## src/rtl/pim_chunk_addr_gen_pkg.sv

```systemverilog
// Shared types and default geometry for the PIM chunk address generator.
// Modules import this package and override the geometry through their own parameters.
package pim_chunk_addr_gen_pkg;

  localparam int unsigned PIM_ROWS        = 2;
  localparam int unsigned PIM_COLS        = 2;
  localparam int unsigned MAX_MATRIX_SIZE = 8;
  localparam int unsigned MEM_ELEMENTS    = 1024;
  localparam int unsigned LEN             = $clog2(MEM_ELEMENTS);
  localparam int unsigned SZ_W            = $clog2(MAX_MATRIX_SIZE + 1);
  localparam int unsigned UNIT_W          = (PIM_ROWS * PIM_COLS > 1) ?
                                            $clog2(PIM_ROWS * PIM_COLS) : 1;

  typedef enum logic [1:0] {
    PimIdle  = 2'd0,
    PimCheck = 2'd1,
    PimRun   = 2'd2,
    PimDone  = 2'd3
  } pim_state_e;

  typedef struct packed {
    logic [LEN-1:0]    addr;
    logic [UNIT_W-1:0] unit;
    logic [SZ_W-1:0]   row;
    logic [SZ_W-1:0]   col;
    logic              chunk_last;
    logic              last;
  } pim_beat_t;

endpackage

```

## src/rtl/pim_chunk_counter.sv

```systemverilog
// Nested j/i/unit counters with a row-base address accumulator.
// Addresses are built from additions of the row stride and chunk width only.
module pim_chunk_counter
  import pim_chunk_addr_gen_pkg::*;
#(
  parameter int unsigned PIM_ROWS = pim_chunk_addr_gen_pkg::PIM_ROWS,
  parameter int unsigned PIM_COLS = pim_chunk_addr_gen_pkg::PIM_COLS,
  parameter int unsigned LEN      = pim_chunk_addr_gen_pkg::LEN,
  parameter int unsigned SZ_W     = pim_chunk_addr_gen_pkg::SZ_W,
  parameter int unsigned UNIT_W   = pim_chunk_addr_gen_pkg::UNIT_W
) (
  input  logic              clk_i,
  input  logic              rst_i,
  input  logic              init_i,
  input  logic              advance_i,
  input  logic [LEN-1:0]    base_i,
  input  logic [LEN-1:0]    n_i,
  input  logic [LEN-1:0]    cc_i,
  input  logic [SZ_W-1:0]   cr_m1_i,
  input  logic [SZ_W-1:0]   cc_m1_i,
  output logic [SZ_W-1:0]   row_o,
  output logic [SZ_W-1:0]   col_o,
  output logic [UNIT_W-1:0] unit_o,
  output logic [LEN-1:0]    addr_o,
  output logic              j_wrap_o,
  output logic              i_wrap_o,
  output logic              unit_wrap_o
);

  localparam int unsigned NUnits  = PIM_ROWS * PIM_COLS;
  localparam int unsigned ColMask = PIM_COLS - 1;

  logic [SZ_W-1:0]   i_q, i_d, j_q, j_d;
  logic [UNIT_W-1:0] unit_q, unit_d;
  logic [LEN-1:0]    row_base_q, row_base_d;
  logic [LEN-1:0]    unit_base_q, unit_base_d;
  logic [LEN-1:0]    next_unit_base;
  logic              col_wrap;

  assign j_wrap_o    = (j_q == cc_m1_i);
  assign i_wrap_o    = (i_q == cr_m1_i);
  assign unit_wrap_o = (unit_q == UNIT_W'(NUnits - 1));
  assign col_wrap    = ((unit_q & UNIT_W'(ColMask)) == UNIT_W'(ColMask));

  // Past the last grid column the next unit starts one row below the last row of this chunk.
  assign next_unit_base = (col_wrap ? row_base_q : unit_base_q) + cc_i;

  always_comb begin
    i_d         = i_q;
    j_d         = j_q;
    unit_d      = unit_q;
    row_base_d  = row_base_q;
    unit_base_d = unit_base_q;
    if (init_i) begin
      i_d         = '0;
      j_d         = '0;
      unit_d      = '0;
      row_base_d  = base_i;
      unit_base_d = base_i;
    end else if (advance_i) begin
      if (!j_wrap_o) begin
        j_d = j_q + SZ_W'(1);
      end else begin
        j_d = '0;
        if (!i_wrap_o) begin
          i_d        = i_q + SZ_W'(1);
          row_base_d = row_base_q + n_i;
        end else begin
          i_d         = '0;
          unit_d      = unit_wrap_o ? '0 : unit_q + UNIT_W'(1);
          row_base_d  = next_unit_base;
          unit_base_d = next_unit_base;
        end
      end
    end
  end

  always_ff @(posedge clk_i or posedge rst_i) begin
    if (rst_i) begin
      i_q         <= '0;
      j_q         <= '0;
      unit_q      <= '0;
      row_base_q  <= '0;
      unit_base_q <= '0;
    end else begin
      i_q         <= i_d;
      j_q         <= j_d;
      unit_q      <= unit_d;
      row_base_q  <= row_base_d;
      unit_base_q <= unit_base_d;
    end
  end

  assign row_o  = i_q;
  assign col_o  = j_q;
  assign unit_o = unit_q;
  assign addr_o = row_base_q + LEN'(j_q);

endmodule

```

## src/rtl/pim_chunk_addr_gen.sv

```systemverilog
// Scatters one runtime-sized square matrix across a PIM_ROWS x PIM_COLS grid of PIM units,
// emitting one address beat per handshake with configuration checking and abort.
module pim_chunk_addr_gen
  import pim_chunk_addr_gen_pkg::*;
#(
  parameter int unsigned PIM_ROWS        = pim_chunk_addr_gen_pkg::PIM_ROWS,
  parameter int unsigned PIM_COLS        = pim_chunk_addr_gen_pkg::PIM_COLS,
  parameter int unsigned MAX_MATRIX_SIZE = pim_chunk_addr_gen_pkg::MAX_MATRIX_SIZE,
  parameter int unsigned MEM_ELEMENTS    = pim_chunk_addr_gen_pkg::MEM_ELEMENTS,
  parameter int unsigned LEN             = $clog2(MEM_ELEMENTS),
  parameter int unsigned SZ_W            = $clog2(MAX_MATRIX_SIZE + 1),
  parameter int unsigned UNIT_W          = (PIM_ROWS * PIM_COLS > 1) ?
                                           $clog2(PIM_ROWS * PIM_COLS) : 1
) (
  input  logic              clk,
  input  logic              rst,
  input  logic              start,
  input  logic              abort,
  input  logic [LEN-1:0]    base_addr,
  input  logic [SZ_W-1:0]   matrix_size,
  output logic              out_valid,
  input  logic              out_ready,
  output logic [LEN-1:0]    out_addr,
  output logic [UNIT_W-1:0] out_unit,
  output logic [SZ_W-1:0]   out_row,
  output logic [SZ_W-1:0]   out_col,
  output logic              out_chunk_last,
  output logic              out_last,
  output logic              busy,
  output logic              done,
  output logic              err
);

  localparam logic [1:0] StIdle  = 2'(PimIdle);
  localparam logic [1:0] StCheck = 2'(PimCheck);
  localparam logic [1:0] StRun   = 2'(PimRun);
  localparam logic [1:0] StDone  = 2'(PimDone);

  localparam int unsigned RowShift = $clog2(PIM_ROWS);
  localparam int unsigned ColShift = $clog2(PIM_COLS);
  localparam int unsigned EndW     = LEN + 2 * SZ_W;

  logic [1:0]        state_q, state_d;
  logic [LEN-1:0]    base_q;
  logic [SZ_W-1:0]   n_q;
  logic              err_q, err_d;
  logic              cfg_load, cfg_ok;
  logic [EndW-1:0]   span_end;
  logic [SZ_W-1:0]   cr, cc;
  logic              running, advance;
  logic [SZ_W-1:0]   row, col;
  logic [UNIT_W-1:0] unit;
  logic [LEN-1:0]    addr;
  logic              j_wrap, i_wrap, unit_wrap, chunk_last;

  assign cfg_load = (state_q == StIdle) && start;
  assign cr       = n_q >> RowShift;
  assign cc       = n_q >> ColShift;

  // One past the last touched word; full width so a large base cannot wrap into range.
  assign span_end = EndW'(base_q) + EndW'(n_q) * EndW'(n_q);
  assign cfg_ok   = (n_q != '0) &&
                    (n_q <= SZ_W'(MAX_MATRIX_SIZE)) &&
                    ((n_q & SZ_W'(PIM_ROWS - 1)) == '0) &&
                    ((n_q & SZ_W'(PIM_COLS - 1)) == '0) &&
                    (span_end <= EndW'(MEM_ELEMENTS));

  assign running = (state_q == StRun);
  assign advance = running && out_ready && !abort;

  pim_chunk_counter #(
    .PIM_ROWS (PIM_ROWS),
    .PIM_COLS (PIM_COLS),
    .LEN      (LEN),
    .SZ_W     (SZ_W),
    .UNIT_W   (UNIT_W)
  ) u_counter (
    .clk_i       (clk),
    .rst_i       (rst),
    .init_i      (state_q == StCheck),
    .advance_i   (advance),
    .base_i      (base_q),
    .n_i         (LEN'(n_q)),
    .cc_i        (LEN'(cc)),
    .cr_m1_i     (cr - SZ_W'(1)),
    .cc_m1_i     (cc - SZ_W'(1)),
    .row_o       (row),
    .col_o       (col),
    .unit_o      (unit),
    .addr_o      (addr),
    .j_wrap_o    (j_wrap),
    .i_wrap_o    (i_wrap),
    .unit_wrap_o (unit_wrap)
  );

  assign chunk_last = i_wrap && j_wrap;

  always_comb begin
    state_d = state_q;
    err_d   = 1'b0;
    unique case (state_q)
      StIdle:  if (start) state_d = StCheck;
      StCheck: begin
        state_d = cfg_ok ? StRun : StIdle;
        err_d   = !cfg_ok;
      end
      StRun: begin
        if (abort) begin
          state_d = StIdle;
        end else if (advance && chunk_last && unit_wrap) begin
          state_d = StDone;
        end
      end
      StDone:  state_d = StIdle;
      default: state_d = StIdle;
    endcase
  end

  always_ff @(posedge clk or posedge rst) begin
    if (rst) begin
      state_q <= StIdle;
      err_q   <= 1'b0;
      base_q  <= '0;
      n_q     <= '0;
    end else begin
      state_q <= state_d;
      err_q   <= err_d;
      if (cfg_load) begin
        base_q <= base_addr;
        n_q    <= matrix_size;
      end
    end
  end

  // Beat fields are forced to zero outside RUN so idle and reset outputs are clean.
  assign out_valid      = running;
  assign out_addr       = running ? addr : '0;
  assign out_unit       = running ? unit : '0;
  assign out_row        = running ? row : '0;
  assign out_col        = running ? col : '0;
  assign out_chunk_last = running && chunk_last;
  assign out_last       = running && chunk_last && unit_wrap;
  assign busy           = (state_q == StCheck) || running;
  assign done           = (state_q == StDone);
  assign err            = err_q;

endmodule
```

## config.mk

```make
export PLATFORM = ihp-sg13g2
export DESIGN_NAME = pim_chunk_addr_gen
export DESIGN_NICKNAME = d
export VERILOG_FILES = /design/src/rtl/pim_chunk_addr_gen_pkg.sv /design/src/rtl/pim_chunk_counter.sv /design/src/rtl/pim_chunk_addr_gen.sv
export SDC_FILE = /design/constraint.sdc
export NUM_CORES = 1
export LEC_CHECK = 0
export ABC_AREA = 0
export BUFFER_PORTS_ARGS = -buffer_cell sg13g2_buf_2
export CORE_MARGIN = 20
export CORE_UTILIZATION = 45
export DETAILED_ROUTE_END_ITERATION = 6
export HOLD_SLACK_MARGIN = 0.08
export PLACE_DENSITY_LB_ADDON = 0.12
export SLEW_MARGIN = 20
export SYNTH_ARGS = -nofsm -noshare
export SYNTH_HDL_FRONTEND = slang
export SYNTH_SLANG_ARGS = --single-unit
```

## constraint.sdc

```tcl
create_clock -name clk -period 2.1 [get_ports clk]
set_input_delay 0.525 -clock clk [delete_from_list [all_inputs] [get_ports clk]]
set_output_delay 0.525 -clock clk [all_outputs]
set_load 0.005 [all_outputs]
```

==> results.md, run 1 <==
* Run status: complete, no violations
* Area contributors post-synth: dfrbpq_1 31%, xnor2_1 6.5%, nor2_1 6.1%
* Cell taking the most area after synthesis: dfrbpq_1
* First drt pass iteration count at 4
* Detailed Place HPWL at 12,700 um
* Slew HR at 0.860
* Simple-gate area share of the yosys netlist at 0.275
* Synth Cell Area at 7420 um2
* H-Tree Depth at 3
* Register-to-Register Path Depth at 10
* Avg Cell Area, Syn at 14.0 um2
* Fmax at 494 MHz
* # diodes at 0
* DRC Markers at 0
* Max cap viols at 0
* Seq/Total Area, Yosys at 0.310
* Placed Area at 7540 um2
* Vert. Die Dim at 168 um
* Post-synth top area share at 0.310
* Critical Path RT at 1.57 ns
* Global routing Metal2 resource utilization at 0.183
* Area growth from synthesis to layout at 5.09%
* Setup TNS at 0 ns
* Global-route wire length before repair at 24,900 um
* Largest net degree at the start of global routing at 9
* Row count at 33
* Comb pwr share at 0.517
* Power density over the cells at 620 nW/um2
* Initial Util at 0.464
* CP max FO at 4
* Synth unique cells at 40
* Critical path type: reg -> out
* Sw Ratio at 0.389
* Core area at 16,000 um2
* Die area at 28,400 um2
* Worst-skew pair later-pin latency at 0.23 ns
* RSZ-0062 raised after global routing: yes
* Commonest non-fill, non-tap cell in the layout: buf_1
* Cells after Synth at 530
* Critical Path Source: u_counter.col_o[0]
* Final-layout fill cell count at 986
* Drt total wl at 16,100 um
* CP Launch Type: register
* Grt total ovfl at 0
* Slew Limit Fails at 0
* Placer Congestion at 0.510
* Total Routing Usage GR at 0.0767
* Post-synthesis mux area share at 0.0546
* Smallest hold slack at 0.303 ns
* Clock sink total at 47
* Clk_skew at 0.0118 ns
* Clock transition at the registers of the reported paths at 0.05 ns
* Period minus WS final at 2.03 ns
* Most Used Layer, Global Route: Metal2
* Worst setup EP type: primary output
* Internal Power at 2950 uW
* Number of global-route vias before repair at 3,855
* Total CTS buffers at 9
* Final ANT Viol Nets at 0
* Syn. warnings at 1
* Switching power at 1880 uW
* Critical path capture point: out_addr[7]
* Input/output buffers at 44
* Syn_nets at 549
* Post-synthesis xor/xnor area fraction at 0.0881
* Vias at 3,864
* Reg-to-Reg End: state_q[1]
* CP arrival at 1.50 ns
* Sequential Power Share at 0.406
* Vias per cell at 6.33
* Hold path depth at 2
* Root Buffer: buf_4
* Average wire per standard cell at 26.4 um
* Longest Clk Path Bufs at 2
* Clock Power Share at 0.077
* Metal4 global-route usage at 0.000645
* Metal3 GRT Util at 0.129
* #FFs+latches synth at 47
* Tapcells at 0
* Largest family of logic cells by synthesized area: simple AND/OR/NAND/NOR gates
* Hold Path Class: reg -> reg
* Final instance area at 7790 um2
* Compound-cell area share of the yosys netlist at 0.154
* Min-delay src: u_counter.unit_base_q[9]
* Most frequent cells in the layout: 65 x buf_1, 61 x nor2_1, 50 x buf_2, 47 x nand2_1, 44 x o21ai_1
* Pins over their fanout limit at 0
* Worst vdd ir at 0.00598 V
* Nets at 630
* Fin. Hold Viols at 0
* Flop2flop setup slack at 0.26 ns
* Share of cells above drive strength 1 at 0.149
* Leak at 0.542 uW
* CTS tree: built
* Die W at 168 um
* DRT iter0 DRCs at 157
* Initial antenna violation count at 0
* # IOs at 45
* Reg-to-reg startpoint: n_q[2]
* Setup Viol. Count Final at 0
* Worst-Margin Slew at 0.350 ns
* Final period utilization at 0.965
==> kinds of logic after synthesis <==
family / after synthesis
AO/OA/AOI/OAI: 112
XOR/XNOR: 45
buffers and inverters: 69
flip-flops: 47
multiplexers: 22
AND/OR/NAND/NOR: 235
==> routing by layer <==
metal	up-vias	wire length, um
Metal5	-	43
Metal1	1985	-
Metal3	96	7620
Metal4	2	636
Metal2	1781	7780
==> synth_stat cells <==
| library cell | n |
|---|---|
| or2_1 | 4 |
| or3_1 | 2 |
| nor3_2 | 2 |
| dfrbpq_1 | 47 |
| inv_1 | 17 |
| a21oi_1 | 32 |
| xor2_1 | 12 |
| nand3_1 | 14 |
| or2_2 | 3 |
| a21o_1 | 8 |
| nor2b_2 | 2 |
| nand2b_1 | 15 |
| buf_2 | 12 |
| nand2_2 | 2 |
| nand2b_2 | 2 |
| mux2_1 | 19 |
| inv_4 | 1 |
| mux2_2 | 3 |
| nor4_2 | 1 |
| buf_4 | 8 |
| nor3_1 | 14 |
| a221oi_1 | 12 |
| and4_1 | 1 |
| inv_2 | 4 |
| nand4_1 | 9 |
| o21ai_1 | 44 |
| xnor2_1 | 33 |
| nand2_1 | 48 |
| and3_1 | 3 |
| a21oi_2 | 1 |
| buf_8 | 8 |
| and2_1 | 30 |
| nor2_1 | 62 |
| buf_16 | 5 |
| nor2_2 | 2 |
| nor2b_1 | 15 |
| a22oi_1 | 15 |
| nor4_1 | 3 |
| buf_1 | 14 |
| nand3b_1 | 1 |
==> metrics by stage <==
stage / std cells / util / setup WS (ns) / total power [uW]
after floorplan: 530 / - / 0.396 / 4080
after global placement: 586 / 0.471 / 0.221 / 4380
after detailed placement: 586 / 0.471 / 0.155 / 4420
after CTS: 601 / 0.482 / 0.00986 / 4800
after global routing: 610 / 0.488 / -0.0643 / 5180
final: 610 / 0.488 / 0.0742 / 4830
==> worst max-delay path: stages (launching register included) <==
cell      delay [ns]
dfrbpq_2        0.21
a22oi_1         0.11
o21ai_1         0.12
a21o_1          0.17
a21oi_2         0.10
nor3_2          0.14
buf_1           0.11
nand2_1         0.07
xor2_1          0.11
nor2_1          0.06
buf_2           0.09
==> state kept, by name (all words and copies together) (netlist names) <==
register and cells:
u_counter.unit_base_q 10, state_q 2, err 1, u_counter.col_o 4
u_counter.row_base_q 10, u_counter.row_o 4, u_counter.unit_o 2, n_q 4
base_q 10
==> how the worst min path moves through the flow <==
| stage | end | slack, ns |
|---|---|---|
| 6_report | u_counter.unit_base_q[9] | 0.30 |
| 5_1_grt | u_counter.unit_base_q[2] | 0.32 |
| 4_1_cts | u_counter.unit_base_q[2] | 0.31 |
| 3_5_place_dp | u_counter.unit_base_q[2] | 0.29 |
| 3_3_place_gp | u_counter.unit_base_q[9] | 0.29 |
| 2_1_floorplan | u_counter.unit_base_q[9] | 0.27 |
==> cell type report <==
| class | count | area, um2 | area share |
|---|---|---|---|
| clock buffers | 9 | 131 | 0.0168 |
| clock inverters | 1 | 5.44 | 0.000698 |
| inverters | 22 | 132 | 0.0170 |
| multi-input cells | 414 | 4250 | 0.546 |
| flip-flops and latches | 47 | 2310 | 0.296 |
| repair buffers | 117 | 963 | 0.124 |
==> power groups by stage <==
stage / sequential [uW] / clock, uW / combinational (uW)
floorplan: 1810 / 0 / 2270
global placement: 1980 / 0 / 2400
detailed placement: 1980 / 0 / 2440
CTS: 1960 / 385 / 2450
global route: 2000 / 418 / 2760
finish: 1960 / 373 / 2490
==> repair_timing <==
action / CTS / global route
gates resized for setup: 1 / 7
hold buffers: 0 / 0
endpoints found under the setup margin: 4 / 7
setup buffers: 5 / 9
pin swaps: 2 / 10
(Power assumes the default switching activity.)
==> inputs of run 2 (changes only) <==
Settings changed: ABC_AREA 0 to unset, CORE_UTILIZATION 45 to 30.
==> results.md, run 2 (synthesized netlist as in run 1, its figures left out) <==
* Final instance area at 7820 um2
* Period minus WS final at 1.98 ns
* CP Launch Type: register
* Largest regs: base_q: 10 flops, u_counter.row_base_q: 10 flops, u_counter.unit_base_q: 10 flops
* DRT iter0 DRCs at 275
* Worst setup EP type: primary output
* Die area at 38,900 um2
* Power density over the cells at 643 nW/um2
* Slowest stage delay, CP at 0.21 ns
* Final core utilization at 0.329
* Detailed Place HPWL at 13,800 um
* Cts hold-fix bufs at 0
* CTS tree: built
* Critical-path top delay cell: dfrbpq_2
* Critical path type: reg -> out
* Initial Util at 0.313
* Final period utilization at 0.942
* Clk_skew at 0.00674 ns
* Run status: complete, no violations
* Pins over their fanout limit at 0
* Final ANT Viol Nets at 0
* Vias at 3,823
* Sequential Area at 2310 um2
* Fmax at 506 MHz
* H-Tree Depth at 3
* Final-layout fill cell count at 1,642
* Setup Viol. Count Final at 0
* Placer Congestion at 0.501
* RSZ-0062 raised after global routing: no
* Number of global-route vias before repair at 3,964
* Largest net degree at the start of global routing at 9
* Placed Area at 7540 um2
* Global-route wire length before repair at 26,900 um
* Input/output buffers at 44
* Longest Clk Path Bufs at 2
* Leak at 1.02 uW
* Hold Path Class: reg -> reg
* Smallest hold slack at 0.297 ns
* Worst vdd ir at 0.00743 V
* Commonest non-fill, non-tap cell in the layout: nor2_1
* CP arrival at 1.45 ns
* Setup TNS at 0 ns
* Clock sink total at 47
* Area growth from synthesis to layout at 5.38%
* Worst-Margin Slew at 0.405 ns
* Vert. Die Dim at 197 um
* # diodes at 0
* Most frequent cells in the layout: 62 x nor2_1, 61 x buf_1, 52 x buf_2, 48 x nand2_1, 45 x dfrbpq_1
* CP Cell Sequence: a22oi_1 > o21ai_1 > a21o_1 > nor2_1 > nor3_2 > buf_2 > nand4_1 > xor2_1 > nor2_1 > buf_2
* Total Routing Usage GR at 0.0609
* Drt total wl at 17,300 um
* Row count at 40
* Vias per cell at 6.31
* Tapcells at 0
* Root Buffer: buf_8
* Grt total ovfl at 0
* Die W at 197 um
* Slew HR at 0.838
* Nets at 626
* # IOs at 45
* Initial antenna violation count at 0
* Multi-input gate area at 4250 um2
* Tot Pwr at 5030 uW
* Clock transition at the registers of the reported paths at 0.03 ns
* CP max FO at 5
* Total CTS buffers at 9
* Core area at 23,700 um2
* Share of cells above drive strength 1 at 0.144
* Critical Path RT at 1.57 ns
* Max cap viols at 0
* Average wire per standard cell at 28.6 um
* Fin. Hold Viols at 0
* First drt pass iteration count at 4
* DRC Markers at 0
* Worst-skew pair later-pin latency at 0.18 ns
* Slew Limit Fails at 0
## run 2: what timing repair did
item | in CTS | in global routing
setup buffers | 2 | 5
gates resized for setup | 0 | 3
pin swaps | 1 | 5
endpoints found under the setup margin | 1 | 7
## run 2: per-stage QoR
| stage | std cells | setup WS (ns) |
|---|---|---|
| 2_1_floorplan | 530 | 0.396 |
| 3_3_place_gp | 589 | 0.223 |
| 3_5_place_dp | 589 | 0.191 |
| 4_1_cts | 601 | 0.0274 |
| 5_1_grt | 606 | 0.00705 |
| 6_report | 606 | 0.122 |
## run 2: report_power, final
group	switching, uW	total (uW)	internal, uW
clock network	247	565	317
logic	1430	2510	1090
registers	259	1950	1690
## run 2: cell type report
class | instances | area share
clock buffer | 9 | 0.0272
clock inverter | 1 | 0.000696
inverter | 22 | 0.0169
multi-input combinational | 414 | 0.543
sequential | 47 | 0.295
timing repair buffer | 113 | 0.117
## run 2: final timing paths
check                                         start                       end  slack [ns]  cells after the start
min                        u_counter.unit_base_q[9]  u_counter.unit_base_q[9]        0.30                      2
min reg2reg                u_counter.unit_base_q[9]  u_counter.unit_base_q[9]        0.30                      2
max in group asynchronous                       rst   u_counter.row_base_q[9]        0.95                      4
min in group asynchronous                       rst                 base_q[2]        0.65                      2
max                              u_counter.col_o[1]               out_addr[9]        0.12                     10
max reg2reg                                  n_q[1]                state_q[1]        0.19                     11
## run 2: metal layers
layer,part of all wire,wire length [um],track usage,up-vias
Metal5,0,0,0,-
Metal1,-,-,-,1975
Metal4,0.026,458,0,0
Metal3,0.52,8940,0.111,68
Metal2,0.46,7920,0.135,1780
## run 2: critical path, delay by kind of cell (launching register included)
kind | cells | cell delay (ns)
buf+inv | 2 | 0.19
simple gates | 4 | 0.37
flops | 1 | 0.21
xor+xnor | 1 | 0.13
compound gates | 3 | 0.37
